## src/rtl/in_debouncer.sv

```systemverilog
// Input conditioner: synchronizes an asynchronous raw level, rejects short glitches,
// and emits a clean registered level with single-cycle rise/fall pulses.
module in_debouncer #(
    parameter int SYNC_STAGES     = 2,
    parameter int DEBOUNCE_CYCLES = 4
) (
    input  logic clk,
    input  logic async_rst,
    input  logic raw_in,
    input  logic enable,
    output logic in_clean,
    output logic rise_pulse,
    output logic fall_pulse
);

    localparam int              CNT_W    = $clog2(DEBOUNCE_CYCLES + 1);
    localparam logic [CNT_W-1:0] CNT_LAST = CNT_W'(DEBOUNCE_CYCLES - 1);
    localparam logic [CNT_W-1:0] CNT_ONE  = CNT_W'(1);

    typedef enum logic [1:0] {
        STABLE_LOW  = 2'b00,
        WAIT_HIGH   = 2'b01,
        STABLE_HIGH = 2'b10,
        WAIT_LOW    = 2'b11
    } state_t;

    logic [SYNC_STAGES-1:0] r_sync;
    logic                   w_sync_q;
    state_t                 r_state,    w_state_nxt;
    logic [CNT_W-1:0]       r_cnt,      w_cnt_nxt;
    logic                   r_in_clean, w_in_clean_nxt;
    logic                   r_rise,     w_rise_nxt;
    logic                   r_fall,     w_fall_nxt;

    assign w_sync_q = r_sync[SYNC_STAGES-1];

    // The synchronizer runs regardless of enable so sync_q is always current.
    // NOTE: sequential state uses non-blocking assignments so every flop samples pre-edge values.
    always_ff @(posedge clk or negedge async_rst) begin
        if (!async_rst) begin
            r_sync <= '0;
        end else begin
            r_sync <= {r_sync[SYNC_STAGES-2:0], raw_in};
        end
    end

    always_ff @(posedge clk or negedge async_rst) begin
        if (!async_rst) begin
            r_state    <= STABLE_LOW;
            r_cnt      <= '0;
            r_in_clean <= 1'b0;
            r_rise     <= 1'b0;
            r_fall     <= 1'b0;
        end else begin
            r_state    <= w_state_nxt;
            r_cnt      <= w_cnt_nxt;
            r_in_clean <= w_in_clean_nxt;
            r_rise     <= w_rise_nxt;
            r_fall     <= w_fall_nxt;
        end
    end

    // NOTE: every combinational output gets a default first so no latch is inferred.
    always_comb begin
        w_state_nxt    = r_state;
        w_cnt_nxt      = r_cnt;
        w_in_clean_nxt = r_in_clean;
        w_rise_nxt     = 1'b0;
        w_fall_nxt     = 1'b0;

        case (r_state)
            STABLE_LOW: begin
                if (w_sync_q && enable) begin
                    if (DEBOUNCE_CYCLES == 1) begin
                        w_state_nxt    = STABLE_HIGH;
                        w_in_clean_nxt = 1'b1;
                        w_rise_nxt     = 1'b1;
                    end else begin
                        w_state_nxt = WAIT_HIGH;
                        w_cnt_nxt   = CNT_ONE;
                    end
                end
            end
            WAIT_HIGH: begin
                if (!w_sync_q || !enable) begin
                    w_state_nxt = STABLE_LOW;
                    w_cnt_nxt   = '0;
                end else if (r_cnt == CNT_LAST) begin
                    w_state_nxt    = STABLE_HIGH;
                    w_cnt_nxt      = '0;
                    w_in_clean_nxt = 1'b1;
                    w_rise_nxt     = 1'b1;
                end else begin
                    w_cnt_nxt = r_cnt + CNT_ONE;
                end
            end
            STABLE_HIGH: begin
                if (!w_sync_q && enable) begin
                    if (DEBOUNCE_CYCLES == 1) begin
                        w_state_nxt    = STABLE_LOW;
                        w_in_clean_nxt = 1'b0;
                        w_fall_nxt     = 1'b1;
                    end else begin
                        w_state_nxt = WAIT_LOW;
                        w_cnt_nxt   = CNT_ONE;
                    end
                end
            end
            WAIT_LOW: begin
                if (w_sync_q || !enable) begin
                    w_state_nxt = STABLE_HIGH;
                    w_cnt_nxt   = '0;
                end else if (r_cnt == CNT_LAST) begin
                    w_state_nxt    = STABLE_LOW;
                    w_cnt_nxt      = '0;
                    w_in_clean_nxt = 1'b0;
                    w_fall_nxt     = 1'b1;
                end else begin
                    w_cnt_nxt = r_cnt + CNT_ONE;
                end
            end
            default: begin
                w_state_nxt    = STABLE_LOW;
                w_cnt_nxt      = '0;
                w_in_clean_nxt = 1'b0;
            end
        endcase
    end

    assign in_clean   = r_in_clean;
    assign rise_pulse = r_rise;
    assign fall_pulse = r_fall;

endmodule

```

## config.mk

```make
export PLATFORM = ihp-sg13g2
export DESIGN_NAME = in_debouncer
export DESIGN_NICKNAME = d
export VERILOG_FILES = /design/src/rtl/in_debouncer.sv
export SDC_FILE = /design/constraint.sdc
export NUM_CORES = 1
export LEC_CHECK = 0
export BUFFER_PORTS_ARGS = -buffer_cell sg13g2_buf_2
export CAP_MARGIN = 20
export CORE_AREA = 18 18 81 84
export DETAILED_ROUTE_END_ITERATION = 8
export DIE_AREA = 0 0 99 102
export GPL_ROUTABILITY_DRIVEN = 0
export PLACE_DENSITY = 0.33
export SLEW_MARGIN = 20
export SYNTH_ARGS = -nofsm -noshare
export SYNTH_HDL_FRONTEND = slang
export SYNTH_SLANG_ARGS = --single-unit
```

## constraint.sdc

```tcl
create_clock -name clk -period 1.05 [get_ports clk]
set_clock_uncertainty 0.05 [all_clocks]
set_input_delay 0.21 -clock clk [delete_from_list [all_inputs] [get_ports clk]]
set_output_delay 0.21 -clock clk [all_outputs]
set_load 0.005 [all_outputs]
```

==> impl_results.html <==
<table>
<tr><th>Metric</th><th>Value</th></tr>
<tr><th colspan="2">Placed design</th></tr>
<tr><td>Port Buffers</td><td>6</td></tr>
<tr><td>Post-place instance area</td><td>816 sq um</td></tr>
<tr><td>Estimated wirelength of the detail-placed design</td><td>809 um</td></tr>
<tr><th colspan="2">CTS</th></tr>
<tr><td>H-Tree Level Count</td><td>1</td></tr>
<tr><td>Number of gates given a new drive strength after cts</td><td>0</td></tr>
<tr><td>Clock tree from TritonCTS</td><td>built</td></tr>
<tr><td>Hold-fix buffer count after cts</td><td>0</td></tr>
<tr><td>Number of sinks handled by clock tree synthesis</td><td>10</td></tr>
<tr><td>Clock transition at path regs</td><td>60 ps</td></tr>
<tr><td>Skew-Pair Late Insertion Delay</td><td>160 ps</td></tr>
<tr><td>TritonCTS Buffers</td><td>3</td></tr>
<tr><td>Cell at the root of the clock tree</td><td>sg13g2_buf_2</td></tr>
<tr><td>Setup fix buffers added after clock tree synthesis</td><td>0</td></tr>
<tr><td>Clock buffer depth</td><td>2</td></tr>
<tr><th colspan="2">Worst setup path</th></tr>
<tr><td>CP Class</td><td>register to register</td></tr>
<tr><td>Startpoint Class</td><td>register</td></tr>
<tr><td>CP required</td><td>1020 ps</td></tr>
<tr><td>Critical Path Max Stage Delay</td><td>between 200 and 250 ps</td></tr>
<tr><td>Critical-path cell list</td><td>nor2b_2 -&gt; nand3_1 -&gt; a221oi_1</td></tr>
<tr><td>Library cell contributing the largest single delay on the critical path</td><td>sg13g2_dfrbpq_1</td></tr>
<tr><td>Arrival time worst endpoint</td><td>870 ps</td></tr>
<tr><td>CP max FO</td><td>6</td></tr>
<tr><td>Worst Setup End Kind</td><td>register</td></tr>
<tr><th colspan="2">Cells and area</th></tr>
<tr><td>Number of nets in the finished design</td><td>51</td></tr>
<tr><td>Diodes inserted</td><td>0</td></tr>
<tr><td>Final instance area</td><td>roughly 840 sq um</td></tr>
<tr><td>Fraction of final layout cells with drive strength greater than 1</td><td>24.4%</td></tr>
<tr><td>Area overhead of the layout relative to synthesis</td><td>11.8%</td></tr>
<tr><th colspan="2">Synthesis</th></tr>
<tr><td>Post-synthesis net count</td><td>39</td></tr>
<tr><td>Synthesized area</td><td>about 750 sq um</td></tr>
<tr><td>Dominant combinational cell family by area after synthesis</td><td>simple AND/OR/NAND/NOR gates</td></tr>
<tr><td>Number of warnings issued by yosys</td><td>1</td></tr>
<tr><td>Post-synthesis mux area share</td><td>7.21%</td></tr>
<tr><td>Post-Syn Area per Cell</td><td>21.6 sq um</td></tr>
<tr><td>Cell types with the largest area share after synthesis</td><td>sg13g2_dfrbpq_1, sg13g2_mux2_1, sg13g2_xor2_1, sg13g2_a21oi_1, sg13g2_and2_1</td></tr>
<tr><td>Post-synthesis sequential area ratio</td><td>64.9%</td></tr>
<tr><td>Library cells used by synthesis</td><td>17</td></tr>
<tr><td>Number of standard cells after synthesis</td><td>35</td></tr>
<tr><td>Simple-gate portion of the synthesized area</td><td>16.3%</td></tr>
<tr><td>Number of synthesized register bits</td><td>10</td></tr>
<tr><td>Parity-gate share of the synthesized area counting xor and xnor cells</td><td>3.85%</td></tr>
<tr><td>Share of the synthesized area in compound gates (AO/OA/AOI/OAI)</td><td>around 5.5%</td></tr>
<tr><td>Top-area cell type share of the netlist area</td><td>64.9%</td></tr>
<tr><td>Flip-flop cell with the highest count after synthesis</td><td>sg13g2_dfrbpq_1</td></tr>
<tr><td>Cell accounting for the most synthesized area</td><td>sg13g2_dfrbpq_1</td></tr>
<tr><th colspan="2">Global routing</th></tr>
<tr><td>Overall routing resource usage</td><td>1.65%</td></tr>
<tr><td>Maximum number of pins on one net before global-route repair</td><td>8</td></tr>
<tr><td>Number of global-route vias before repair</td><td>between 300 and 400</td></tr>
<tr><td>Remaining global-route overflow</td><td>0</td></tr>
<tr><td>Antenna violations before repair</td><td>0</td></tr>
<tr><td>Wire length of the first global-routing pass</td><td>1720 um</td></tr>
<tr><th colspan="2">STA</th></tr>
<tr><td>Number of max-fanout violations in the final report</td><td>0</td></tr>
<tr><td>Fin. max-slew vios</td><td>0</td></tr>
<tr><td>Setup repair after global routing missed its margin</td><td>false</td></tr>
<tr><td>Share of the cycle needed by the critical path after routing</td><td>86.3%</td></tr>
<tr><td>Measured slew at the worst slew-check pin</td><td>between 100 and 150 ps</td></tr>
<tr><td>Relative max-transition margin</td><td>a little over nine tenths</td></tr>
<tr><td>Final setup violation count</td><td>0</td></tr>
<tr><td>Aggregate negative setup slack</td><td>0 ps</td></tr>
<tr><td>Max Freq</td><td>1100 MHz</td></tr>
<tr><td>Final critical path time including I/O delays and setup</td><td>906 ps</td></tr>
<tr><td>Number of hold-slack violations in the final timing report</td><td>0</td></tr>
<tr><th colspan="2">Floorplanning</th></tr>
<tr><td>Rows</td><td>17</td></tr>
<tr><td>I/O pin cnt</td><td>7</td></tr>
<tr><td>Core footprint</td><td>4010 sq um</td></tr>
<tr><td>Die outline width</td><td>99 um</td></tr>
<tr><td>Initial Utilization</td><td>18.8%</td></tr>
<tr><td>Num tapcells</td><td>0</td></tr>
<tr><td>Area of the die</td><td>10100 sq um</td></tr>
<tr><td>Floorplan die height</td><td>102 um</td></tr>
<tr><th colspan="2">Outcome</th></tr>
<tr><td>Status</td><td>finished clean</td></tr>
<tr><th colspan="2">Detailed routing</th></tr>
<tr><td>Number of nets with antenna violations after routing</td><td>0</td></tr>
<tr><td>WL Metal3</td><td>between 500 and 600 um</td></tr>
<tr><td>Post-detailed-routing wire length</td><td>1040 um</td></tr>
<tr><td>Detailed-route vias per instance</td><td>5.96</td></tr>
<tr><td>Detailed Route Iter0 Violations</td><td>10</td></tr>
<tr><td>Detailed-routing iteration count for the pre-antenna-repair pass</td><td>4</td></tr>
<tr><td>Vias</td><td>268</td></tr>
<tr><td>Avg WL per Cell</td><td>roughly 23 um</td></tr>
<tr><td>Metal2 Wirelength</td><td>between 400 and 500 um</td></tr>
<tr><td>Post-detailed-route DRC marker count</td><td>0</td></tr>
<tr><td>Detailed-routed wire length on Metal4</td><td>0 um</td></tr>
<tr><th colspan="2">Pwr</th></tr>
<tr><td>Power per cell area</td><td>964 nW/um^2</td></tr>
<tr><td>Static leakage</td><td>198 nW</td></tr>
<tr><td>Worst voltage drop across the vdd grid</td><td>2.67 mV</td></tr>
<tr><th colspan="2">Min path</th></tr>
<tr><td>Worst min-delay path category</td><td>input port to register</td></tr>
<tr><th colspan="2">Flow run</th></tr>
<tr><td>Max_cap viols</td><td>0</td></tr>
</table>
==> logic make-up after synthesis <==
family / count (synthesis)
simple gates: 13
flops: 10
compound gates: 4
mux: 3
buf+inv: 3
xor+xnor: 2
==> Yosys cell counts (2+ instances only) <==
master and number:
sg13g2_dfrbpq_1 10, sg13g2_inv_1 3, sg13g2_mux2_1 3, sg13g2_a21oi_1 2, sg13g2_and2_1 2, sg13g2_nand2_1 2, sg13g2_nor2b_1 2, sg13g2_xor2_1 2
==> sequential cells by signal, summed over array words and instances (netlist names) <==
signal / cells
fall_pulse: 1
in_clean: 1
r_cnt: 3
r_state: 2
r_sync: 2
rise_pulse: 1
==> metrics by stage <==
stage,hold slack (ps),worst slack [ps],util [%],instances,power (mW)
after floorplan,134,252,-,35,0.667
after global placement,140,210,20.4,42,0.690
after detailed placement,134,166,20.4,42,0.692
after CTS,83.2,149,21.0,45,0.821
after global routing,71.1,53.2,21.0,45,0.848
final,89.4,144,21.0,45,0.813
==> power by group <==
part	internal (mW)	switching [mW]	total [mW]
registers	0.571	0.0307	0.602
logic	0.0492	0.0317	0.0809
clock network	0.0568	0.0733	0.130
total	0.677	0.136	0.813
==> layer usage <==
metal | track usage [%] | vias up | share of wire (%)
Metal1 | - | 145 | -
Metal2 | 3.29 | 123 | 45
Metal3 | 3.27 | 0 | 54
Metal4 | 0 | 0 | 0
Metal5 | 0 | - | 0
==> path summary, 6_finish.rpt <==
kind	slack [ps]	cells after the start	from	endpoint
min in group asynchronous	240	1	async_rst	r_cnt[2]
min reg2reg	150	0	r_sync[0]	r_sync[1]
max in group asynchronous	530	2	async_rst	fall_pulse
max reg2reg	140	3	r_state[0]	in_clean
max	140	3	r_state[0]	in_clean
min	90	1	raw_in	r_sync[0]
==> critical path: cells and delay by family (launching register included) <==
kind,cells,cell delay [ps]
compound gates,1,180
simple gates,2,300
flops,1,230
==> cell type report <==
type / instances / area [sq um]
flip-flops and latches: 10 / 490
inverters: 3 / 16.3
repair buffers: 7 / 61.7
clock buffers: 3 / 27.2
multi-input cells: 22 / 249
fillers: 295 / 3170
==> layout by cell type, fill, tap and decap left out, drive strengths merged <==
cell / n
nand2: 2
and2: 3
nor3: 1
nor2b: 3
a221oi: 1
a21oi: 2
mux2: 3
dfrbpq: 10
and4: 1
nand3: 1
o21ai: 1
nand2b: 1
nor2: 1
buf: 10
inv: 3
xor2: 2
No activity file was read; power rests on OpenSTA's default activity.
